**src/rtl/reg_watch_unit_if.sv**
```systemverilog
// reg_watch_unit_if: register bus, step/mode controls and display outputs of the watch unit.
interface reg_watch_unit_if #(
    parameter int WIDTH = 9,
    parameter int NREGS = 8
);
    localparam int SELW = (NREGS > 1) ? $clog2(NREGS) : 1;
    localparam int NDIG = (WIDTH + 3) / 4;
    logic [NREGS*WIDTH-1:0] Regs;
    logic                   Step;
    logic [1:0]             Mode;
    logic                   Dir;
    logic [SELW-1:0]        Sel;
    logic [WIDTH-1:0]       Data;
    logic                   Changed;
    logic [7*NDIG-1:0]      Hex;
    modport master (output Regs, Step, Mode, Dir, input Sel, Data, Changed, Hex);
    modport slave (input Regs, Step, Mode, Dir, output Sel, Data, Changed, Hex);
endinterface

```
**src/rtl/reg_watch_unit.sv**
```systemverilog
// reg_watch_unit: selects one processor register (manual step, auto-scan or freeze),
// registers its value, flags value changes and drives active-low seven-segment digits.
module reg_watch_unit #(
    parameter int WIDTH    = 9,
    parameter int NREGS    = 8,
    parameter int SCAN_DIV = 50000000
) (
    input logic            Clock,
    input logic            Resetn,
    reg_watch_unit_if.slave bus
);
    localparam int SELW = (NREGS > 1) ? $clog2(NREGS) : 1;
    localparam int NDIG = (WIDTH + 3) / 4;
    localparam int PW   = $clog2(SCAN_DIV);
    localparam logic [1:0] M_AUTO   = 2'b01;
    localparam logic [1:0] M_FREEZE = 2'b10;
    localparam logic [6:0] SEG [16] = '{7'h40, 7'h79, 7'h24, 7'h30, 7'h19, 7'h12, 7'h02, 7'h78,
                                       7'h00, 7'h10, 7'h08, 7'h03, 7'h46, 7'h21, 7'h06, 7'h0E};

    logic [WIDTH-1:0] reg_arr [NREGS];
    for (genvar i = 0; i < NREGS; i++) begin : g_unpack
        assign reg_arr[i] = bus.Regs[i*WIDTH +: WIDTH];
    end

    logic             sync1_q, sync1_d, sync2_q, sync2_d, sync3_q, sync3_d, edge_q, edge_d;
    logic [1:0]       mode_q, mode_d;
    logic [PW-1:0]    presc_q, presc_d;
    logic [SELW-1:0]  sel_q, sel_d, sel_step;
    logic             moved_q, moved_d, changed_q, changed_d;
    logic [WIDTH-1:0] data_q, data_d, cur;
    logic             mode_chg, frozen, auto_on, terminal, advance;

    always_comb begin
        sync1_d   = bus.Step;
        sync2_d   = sync1_q;
        sync3_d   = sync2_q;
        edge_d    = sync2_q & ~sync3_q;
        mode_d    = bus.Mode;
        mode_chg  = bus.Mode != mode_q;
        frozen    = bus.Mode == M_FREEZE;
        auto_on   = bus.Mode == M_AUTO;
        terminal  = presc_q == PW'(SCAN_DIV - 1);
        // a mode switch swallows any pending advance and restarts the scan period
        advance   = !mode_chg && !frozen && (edge_q || (auto_on && terminal));
        presc_d   = (auto_on && !mode_chg && !edge_q && !terminal) ? presc_q + 1'b1 : '0;
        sel_step  = bus.Dir ? ((sel_q == '0) ? SELW'(NREGS - 1) : sel_q - 1'b1)
                            : ((sel_q == SELW'(NREGS - 1)) ? '0 : sel_q + 1'b1);
        sel_d     = advance ? sel_step : sel_q;
        moved_d   = advance;
        cur       = reg_arr[sel_q];
        data_d    = frozen ? data_q : cur;
        // a freshly selected register loads without counting as a change
        changed_d = !frozen && !moved_q && (cur != data_q);
    end

    always_ff @(posedge Clock or negedge Resetn) begin
        if (!Resetn) begin
            sync1_q   <= 1'b0;
            sync2_q   <= 1'b0;
            sync3_q   <= 1'b0;
            edge_q    <= 1'b0;
            mode_q    <= '0;
            presc_q   <= '0;
            sel_q     <= '0;
            moved_q   <= 1'b0;
            data_q    <= '0;
            changed_q <= 1'b0;
        end else begin
            sync1_q   <= sync1_d;
            sync2_q   <= sync2_d;
            sync3_q   <= sync3_d;
            edge_q    <= edge_d;
            mode_q    <= mode_d;
            presc_q   <= presc_d;
            sel_q     <= sel_d;
            moved_q   <= moved_d;
            data_q    <= data_d;
            changed_q <= changed_d;
        end
    end

    logic [4*NDIG-1:0] pad;
    assign pad = (4*NDIG)'(data_q);
    for (genvar k = 0; k < NDIG; k++) begin : g_hex
        assign bus.Hex[7*k +: 7] = SEG[pad[4*k +: 4]];
    end

    assign bus.Sel     = sel_q;
    assign bus.Data    = data_q;
    assign bus.Changed = changed_q;
endmodule

```
**src/flat_wrapper.sv**
```systemverilog
// flat-port wrapper written by rule: the top's interface ports become plain ports
module reg_watch_unit_flat 
#(
    parameter int WIDTH    = 9,
    parameter int NREGS    = 8,
    parameter int SCAN_DIV = 50000000
)
  (Clock, Resetn, bus_Regs, bus_Step, bus_Mode, bus_Dir, bus_Sel, bus_Data, bus_Changed, bus_Hex);
  reg_watch_unit_if #(.WIDTH(WIDTH), .NREGS(NREGS)) bus_i ();
  input logic Clock;
  input logic Resetn;
  input wire logic [$bits(bus_i.Regs)-1:0] bus_Regs;
  input wire logic [$bits(bus_i.Step)-1:0] bus_Step;
  input wire logic [$bits(bus_i.Mode)-1:0] bus_Mode;
  input wire logic [$bits(bus_i.Dir)-1:0] bus_Dir;
  output wire logic [$bits(bus_i.Sel)-1:0] bus_Sel;
  output wire logic [$bits(bus_i.Data)-1:0] bus_Data;
  output wire logic [$bits(bus_i.Changed)-1:0] bus_Changed;
  output wire logic [$bits(bus_i.Hex)-1:0] bus_Hex;
  assign bus_i.Regs = bus_Regs;
  assign bus_i.Step = bus_Step;
  assign bus_i.Mode = bus_Mode;
  assign bus_i.Dir = bus_Dir;
  assign bus_Sel = bus_i.Sel;
  assign bus_Data = bus_i.Data;
  assign bus_Changed = bus_i.Changed;
  assign bus_Hex = bus_i.Hex;
  reg_watch_unit #(.WIDTH(WIDTH), .NREGS(NREGS), .SCAN_DIV(SCAN_DIV)) u_core (.Clock(Clock), .Resetn(Resetn), .bus(bus_i));
endmodule
```
**config.mk**
```make
export PLATFORM = ihp-sg13g2
export DESIGN_NAME = reg_watch_unit_flat
export DESIGN_NICKNAME = d
export VERILOG_FILES = /design/src/rtl/reg_watch_unit_if.sv /design/src/rtl/reg_watch_unit.sv /design/src/flat_wrapper.sv
export SDC_FILE = /design/constraint.sdc
export NUM_CORES = 1
export LEC_CHECK = 0
export ABC_AREA = 1
export BUFFER_PORTS_ARGS = -buffer_cell sg13g2_buf_2
export CAP_MARGIN = 40
export CELL_PAD_IN_SITES_DETAIL_PLACEMENT = 1
export CELL_PAD_IN_SITES_GLOBAL_PLACEMENT = 1
export CORE_UTILIZATION = 41
export DETAILED_ROUTE_END_ITERATION = 8
export PLACE_DENSITY_LB_ADDON = 0.1
export REMOVE_ABC_BUFFERS = 1
export SLEW_MARGIN = 20
export SYNTH_ARGS = -nofsm -noshare
export SYNTH_HDL_FRONTEND = slang
export SYNTH_SLANG_ARGS = --single-unit
```
**constraint.sdc**
```tcl
create_clock -name Clock -period 5.5 [get_ports Clock]
set_clock_uncertainty 0.2 [all_clocks]
set_input_delay 1.375 -clock Clock [delete_from_list [all_inputs] [get_ports Clock]]
set_output_delay 1.375 -clock Clock [all_outputs]
set_load 0.01 [all_outputs]
```
==> results of run 1 <==
==> synthesized netlist by cell type (all sizes together) <==
cell	count	area share
dfrbpq	46	0.44
tielo	1	0.0014
nor3	28	0.057
a21oi	20	0.036
nor2	54	0.078
xor2	1	0.0029
nor4	3	0.0064
buf	16	0.023
a21o	1	0.0025
a22oi	33	0.071
xnor2	9	0.026
nand3	22	0.039
nand4	4	0.0086
tiehi	1	0.0014
o21ai	22	0.039
nand2b	1	0.0018
and2	1	0.0018
nand3b	3	0.0075
nor2b	9	0.016
a221oi	3	0.0086
nand2	50	0.073
inv	50	0.054
==> logic make-up after synthesis <==
family                    count (synthesis)
AOI/OAI and AO/OA                        79
other                                     2
buffers and inverters                    66
xor gates and xnor gates                 10
DFF                                      46
and+or+nand+nor                         175
==> worst max path at each step <==
| stage | start | end | slack, ps | cells past startpoint |
|---|---|---|---|---|
| final | u_core.bus.Data[6] | bus_Hex[8] | 2770 | 7 |
| after global routing | u_core.bus.Data[6] | bus_Hex[8] | 2550 | 7 |
| after CTS | u_core.bus.Data[6] | bus_Hex[8] | 2730 | 7 |
| after detailed placement | bus_Mode[1] | u_core.presc_q[15] | 2510 | 9 |
| after global placement | bus_Mode[1] | u_core.presc_q[14] | 2580 | 9 |
| after floorplan | bus_Mode[0] | u_core.presc_q[11] | 2900 | 7 |
==> metal layers <==
metal / part of all wire / global-route usage / wire length [µm] / vias up
Metal5: 0 / 0 / 0 / -
Metal4: 0.012 / 0 / 152 / 0
Metal1: - / - / - / 1559
Metal3: 0.42 / 0.125 / 5410 / 21
Metal2: 0.56 / 0.213 / 7170 / 1294
==> power groups by stage <==
stage | clock [mW] | sequential, mW | combinational (mW)
6_report | 0.130 | 0.561 | 0.570
3_3_place_gp | 0 | 0.567 | 0.565
3_5_place_dp | 0 | 0.568 | 0.577
2_1_floorplan | 0 | 0.577 | 0.313
4_1_cts | 0.135 | 0.562 | 0.580
5_1_grt | 0.146 | 0.569 | 0.645
==> critical path: stages, from the launching register on <==
cell and delay, ps:
dfrbpq_1 260, inv_1 150, nor2_1 140, inv_1 70
nor2_1 100, o21ai_1 80, o21ai_1 50, buf_2 100
==> area by class of cell <==
| class | instances | area, µm² |
|---|---|---|
| repair buffers | 130 | 1140 |
| multi-input cells | 264 | 2410 |
| inverters | 50 | 272 |
| flip-flops and latches | 46 | 2250 |
| fillers | 919 | 5910 |
| clock inverters | 2 | 10.9 |
| tie cells | 3 | 21.8 |
| clock buffers | 9 | 131 |
==> registers in the layout, indices dropped and copies added (netlist names) <==
register,flops
u_core.edge_q,1
u_core.sync2_q,1
u_core.mode_q,2
u_core.presc_q,26
u_core.bus.Sel,3
u_core.moved_q,1
u_core.sync1_q,1
u_core.bus.Changed,1
u_core.sync3_q,1
u_core.bus.Data,9
==> per-stage QoR <==
stage / worst slack, ps / power, mW
2_1_floorplan: 2900 / 0.890
3_3_place_gp: 2580 / 1.13
3_5_place_dp: 2510 / 1.14
4_1_cts: 2730 / 1.28
5_1_grt: 2550 / 1.36
6_report: 2770 / 1.26
==> impl_results.md, run 1 <==
* Required time at the endpoint of the critical path at 3920 ps
* Fmax at 367 MHz
* Worst rel slew slack at 0.864
* Period utilization at 0.495
* Cells after Synth at 378
* Number of global-route vias before repair at 3077
* Share of final-layout standard cells stronger than drive strength 1 at 0.248
* Cell area after placement at 6100 µm²
* Post-CTS Setup Inserts at 0
* Post-Route Setup TNS at 0 ps
* Most common cell after layout, fill and taps aside: buf_2
* Number of buffers created by CTS at 9
* Floorplan core area at 12200 µm²
* Hold depth at 0
* Cts-stage hold buffer count at 0
* Worst path arrival time at 1150 ps
* DRC Markers at 0
* Share of total power in sequential cells at 0.445
* Std-Cell Rows at 29
* Cells after DPL at 493
* Number of maximum-capacitance violations at 0
* Result of the run: finished, final reports clean
* Area growth from synthesis to layout at 23.1%
* Clock-pin transition on the worst setup and hold timing paths at 40 ps
* Shortest clock period the worst path allows after layout at 2730 ps
* Root buf cell: buf_4
* Pin count of the biggest net entering global routing at 9
* Number of cells in the finished layout apart from fillers at 504
* Total Routing Usage GR at 0.0819
* Final hold vios at 0
* Share of the core filled with cells in the final layout at 0.513
* WL final at 12700 µm
* Resized Gates After CTS at 0
* Compound-gate portion of the synthesized area at 0.157
* Endpoint, Worst Hold: u_core.sync2_q
* Xor/xnor cell area share of the yosys netlist at 0.0287
* Horiz. Die Dim at 146 µm
* Top fanout value on the critical path at 7
* RD Place Congestion at 0.589
* I/O Pins at 112
* Reg2reg end: u_core.presc_q[19]
* Mux cell area share after synthesis at 0
* Finished Cell Area at 6240 µm²
* Estimated wirelength of the detail-placed design at 10700 µm
* CTS tree: done
* Setup repair after global routing missed its margin: no
* Pins over their fanout limit at 0
* Quantity of I/O buffers inserted on ports at 108
* Number of warnings printed during yosys synthesis at 1
* Inserted tap cell count at 0
* Floorplan die height at 146 µm
* Switch share at 0.362
* Number of library cell types mapped by synthesis at 25
* Most used cells in the layout excluding fill and tap cells: buf_2, nor2_1, inv_1, nand2_1, dfrbpq_1
* Initial DRT Pass Iterations at 4
* Total grt overflow at 0
* Detailed Route Iter0 Violations at 170
* Kind of critical path: flop to output pin
* Antenna diode count at 0
* Clock Latency Late Sink at 220 ps
* Initial antenna violation count at 0
* Maximum buffer depth of the clock tree at 2
* Area fraction in and, or, nand and nor cells after synthesis at 0.290
* Path depth of the worst reg2reg path at 11
* Power share of the clock group at 0.103
* Slew at the pin with the worst max-slew slack at 340 ps
* Total number of vias at 2874
* Floorplan die area at 21400 µm²
* Switching pwr at 457 µW
* Register-to-register setup slack at 3200 ps
* Mapped cell area at 5070 µm²
* Net count, final at 582
* Antenna-violating nets left at 0
* Comb pwr share at 0.452
* Total internal power at 804 µW
* Endpoint class of the critical path: output pin
* Static Leak at 342 nW
* Routed wirelength normalized by instance count at 25.3 µm
* CTS Sinks at 46
* Main combinational cell family by area after synthesis: simple AND/OR/NAND/NOR gates
* Hold Path Class: flop to flop
* Sequential fraction of the synthesis area at 0.445
* H-Tree Depth at 3
* Final hold slack at 7.67 ps
* Number of max-slew violations in the final report at 0
* Type of origin of the critical path: flop
* Global-route wire length before repair at 20000 µm
* Worst IR Drop VDD at 0.00274 V
* Synthesized area per cell at 13.4 µm²
* Start point of the worst hold path: u_core.sync1_q
* Startpoint of the worst-slack reg-to-reg timing path: u_core.presc_q[0]
* Areal power density over the cells at 202 nW/µm²
* Number of storage elements in the synthesis netlist at 46
* Initial standard-cell utilization of the core at 0.417
* Vias per inst at 5.70
* Total setup violations reported at the end of the flow at 0
No activity file was read; power rests on OpenSTA's default activity.
==> run 2: changes to the inputs <==
Settings changed: ABC_AREA 1 to 0.
Clock period 5.5 ns to 2.8 ns, I/O delays scaled along.
==> run 2 against run 1 <==
  * First-iteration DRC count decreased by 12%
  * Clock-buffer cell count unchanged
  * Worst setup slack got worse by 2200 ps
  * Hold slack got worse by 5.2 ps
  * Global-route usage decreased by 0.68 points
  * Area after synthesis increased by 9.6%
==> impl_results.md, run 2 <==
* Most frequently used cell type in the post-synthesis netlist: dfrbpq_1 (was nor2_1)
* Cells after Synth at 339 (was 378)
* Finished Cell Area at 6680 µm² (was 6240 µm²)
* Initial standard-cell utilization of the core at 0.424 (was 0.417)
* Root buf cell: buf_4 (unchanged)
* Number of library cell types mapped by synthesis at 32 (was 25)
* H-Tree Depth at 3 (unchanged)
* Clock-pin transition on the worst setup and hold timing paths at 40 ps (about the same)
* Quantity of I/O buffers inserted on ports at 108 (unchanged)
* Number of maximum-capacitance violations at 0 (unchanged)
* Routed wirelength normalized by instance count at 27.6 µm (was 25.3 µm)
* Proportion of netlist area held by the largest area contributor at 0.406 (was 0.445)
* DRC Markers at 0 (unchanged)
* Worst rel slew slack at 0.841 (was 0.864)
* Top register by number of flip-flops: u_core.presc_q (unchanged)
* Antenna diode count at 0 (unchanged)
* Maximum buffer depth of the clock tree at 2 (unchanged)
* Floorplan die height at 151 µm (was 146 µm)
* Flip-flop count of the largest register, all copies and words added at 26 (unchanged)
* Number of buffers created by CTS at 9 (unchanged)
* Mapped cell area at 5560 µm² (was 5070 µm²)
* Kind of critical path: flop to output pin (unchanged)
* Horiz. Die Dim at 151 µm (was 146 µm)
* Total number of vias at 2737 (was 2874)
* CP cell instances: buf_1 > buf_1 > buf_1 > nor3_1 > a21o_1 > a22oi_1 > inv_1 > buf_2 (was inv_1 > nor2_1 > inv_1 > nor2_1 > o21ai_1 > o21ai_1 > buf_2)
* Number of storage elements in the synthesis netlist at 46 (unchanged)
* Total Routing Usage GR at 0.0752 (was 0.0819)
* Top routing layer in use: Metal5 (was Metal4)
* Setup repair after global routing missed its margin: no (unchanged)
* Required time at the endpoint of the critical path at 1900 ps (was 3920 ps)
* Worst path arrival time at 1280 ps (was 1150 ps)
* Total setup violations reported at the end of the flow at 0 (unchanged)
* Result of the run: finished, final reports clean (unchanged)
* Number of cells in the finished layout apart from fillers at 460 (was 504)
* Pins over their fanout limit at 0 (unchanged)
* Worst IR Drop VDD at 0.00720 V (was 0.00274 V)
* Peak per-stage delay on the critical path at 240 ps (was 260 ps)
* Detailed Route Iter0 Violations at 150 (was 170)
* Most common cell after layout, fill and taps aside: buf_2 (unchanged)
* Cts-stage hold buffer count at 0 (unchanged)
* Routed Metal4 length at 92 µm (was 152 µm)
* Floorplan core area at 13100 µm² (was 12200 µm²)
* Type of origin of the critical path: flop (unchanged)
* PnR worst setup slack at 623 ps (was 2770 ps)
* Floorplan die area at 22900 µm² (was 21400 µm²)
* Total grt overflow at 0 (unchanged)
* Shortest clock period the worst path allows after layout at 2180 ps
* Post-CTS Setup Inserts at 0 (unchanged)
* Commonest cells in the synthesized netlist: dfrbpq_1, nor2_1, buf_1, o21ai_1, a21oi_1 (was nor2_1, inv_1, nand2_1)
* Leading cell types by total area after synthesis: dfrbpq_1, mux4_1, xor2_1 (was dfrbpq_1, nor2_1, a22oi_1)
* Net count, final at 538 (was 582)
* Period utilization at 0.778
* Slew at the pin with the worst max-slew slack at 399 ps (was 340 ps)
* Resized Gates After CTS at 0 (unchanged)
* Initial antenna violation count at 0 (unchanged)
* CTS tree: done (unchanged)
* Worst Setup Slack post-DPL at 797 ps (was 2510 ps)
* Share of final-layout standard cells stronger than drive strength 1 at 0.265 (was 0.248)
* Area leader, netlist: dfrbpq_1 (unchanged)
* Path depth of the worst reg2reg path at 7 (was 11)
* I/O Pins at 112 (unchanged)
* Synthesized area per cell at 16.4 µm² (was 13.4 µm²)
* Estimated wirelength of the detail-placed design at 10600 µm (was 10700 µm)
* Routed length on Metal2 at 7000 µm (was 7170 µm)
* Hold depth at 0 (unchanged)
* Static Leak at 396 nW (was 342 nW)
* Hold Path Class: flop to flop (unchanged)
* Number of global-route vias before repair at 2990 (was 3077)
* Clock Latency Late Sink at 230 ps (was 220 ps)
* Critical-path top delay cell: dfrbpq_1 (unchanged)
* Flip-flop cell with the highest count after synthesis: dfrbpq_1 (unchanged)
* Area growth from synthesis to layout at 20.3% (was 23.1%)
* Cell area after placement at 6540 µm² (was 6100 µm²)
* Metal3 wire length at 5600 µm (was 5410 µm)
* Pin count of the biggest net entering global routing at 9 (unchanged)
* Number of warnings printed during yosys synthesis at 1 (unchanged)
* Most used cells in the layout excluding fill and tap cells: buf_2, dfrbpq_1, nor2_1, buf_1, o21ai_1 (was buf_2, nor2_1, inv_1, nand2_1, dfrbpq_1)
* Vias per inst at 5.95 (was 5.70)
* Crit-path most repeated cell: buf_1
* Top fanout value on the critical path at 6 (was 7)
* Endpoint class of the critical path: output pin (unchanged)
* Number of max-slew violations in the final report at 0 (unchanged)
* WL final at 12700 µm (about the same)
* Post-Route Setup TNS at 0 ps (unchanged)
* Fmax at 459 MHz
* Cells after DPL at 449 (was 493)
* Final hold vios at 0 (unchanged)
* Inserted tap cell count at 0 (unchanged)
* RD Place Congestion at 0.566 (was 0.589)
* CTS Sinks at 46 (unchanged)
* Areal power density over the cells at 395 nW/µm² (was 202 nW/µm²)
* Initial DRT Pass Iterations at 4 (unchanged)
* Std-Cell Rows at 30 (was 29)
* Global-route wire length before repair at 19900 µm (was 20000 µm)
* Sequential fraction of the synthesis area at 0.406 (was 0.445)
* Antenna-violating nets left at 0 (unchanged)
-- run 2: area by class of cell --
class	instances	area, µm²
Tie cell	3	21.8
Timing Repair Buffer	137	1190
Inverter	14	76.2
Sequential cell	46	2250
Multi-Input combinational cell	249	3000
Clock buffer	9	131
Fill cell	912	6440
Clock inverter	2	10.9
-- run 2: report_power, final --
| part | switching (mW) | internal, mW | total (mW) |
|---|---|---|---|
| registers | 0.108 | 1.01 | 1.12 |
| clock network | 0.139 | 0.120 | 0.259 |
| logic | 0.609 | 0.655 | 1.26 |
-- run 2: worst max-delay path: cells and delay by family, from the launching register on --
| kind | cells | cell delay, ps |
|---|---|---|
| buffers and inverters | 5 | 550 |
| flip-flops | 1 | 240 |
| AO/OA/AOI/OAI | 2 | 190 |
| AND/OR/NAND/NOR | 1 | 70 |
-- run 2: final timing paths --
kind | slack [ps] | to | start
min reg2reg | 2 | u_core.sync2_q | u_core.sync1_q
max reg2reg | 780 | u_core.presc_q[22] | u_core.presc_q[0]
max | 620 | bus_Hex[2] | u_core.bus.Data[2]
min | 2 | u_core.sync2_q | u_core.sync1_q
max in group asynchronous | 1340 | u_core.presc_q[24] | Resetn
min in group asynchronous | 530 | u_core.presc_q[6] | Resetn
-- run 2: logic make-up (layout without fill, tap and decap cells) --
logic type / count (synthesis) / after routing / synth area share
xor+xnor: 36 / 36 / 0.0941
buf+inv: 42 / 162 / 0.0523
flops: 46 / 46 / 0.406
compound gates: 52 / 52 / 0.0908
simple gates: 133 / 133 / 0.217
mux: 28 / 28 / 0.138
other cells: 2 / 3 / 0.00261
-- run 2: through the flow --
step | total power, mW | hold slack [ps] | util
floorplan | 1.94 | -16.4 | -
global placement | 2.38 | -6.91 | 0.499
detailed placement | 2.41 | -13.7 | 0.499
CTS | 2.67 | 8.04 | 0.509
global route | 2.82 | 8.60 | 0.509
finish | 2.64 | 2.43 | 0.509
-- run 2: layer usage --
layer,track usage,up-vias
Metal1,-,1467
Metal4,0,2
Metal5,0,-
Metal3,0.118,26
Metal2,0.192,1242
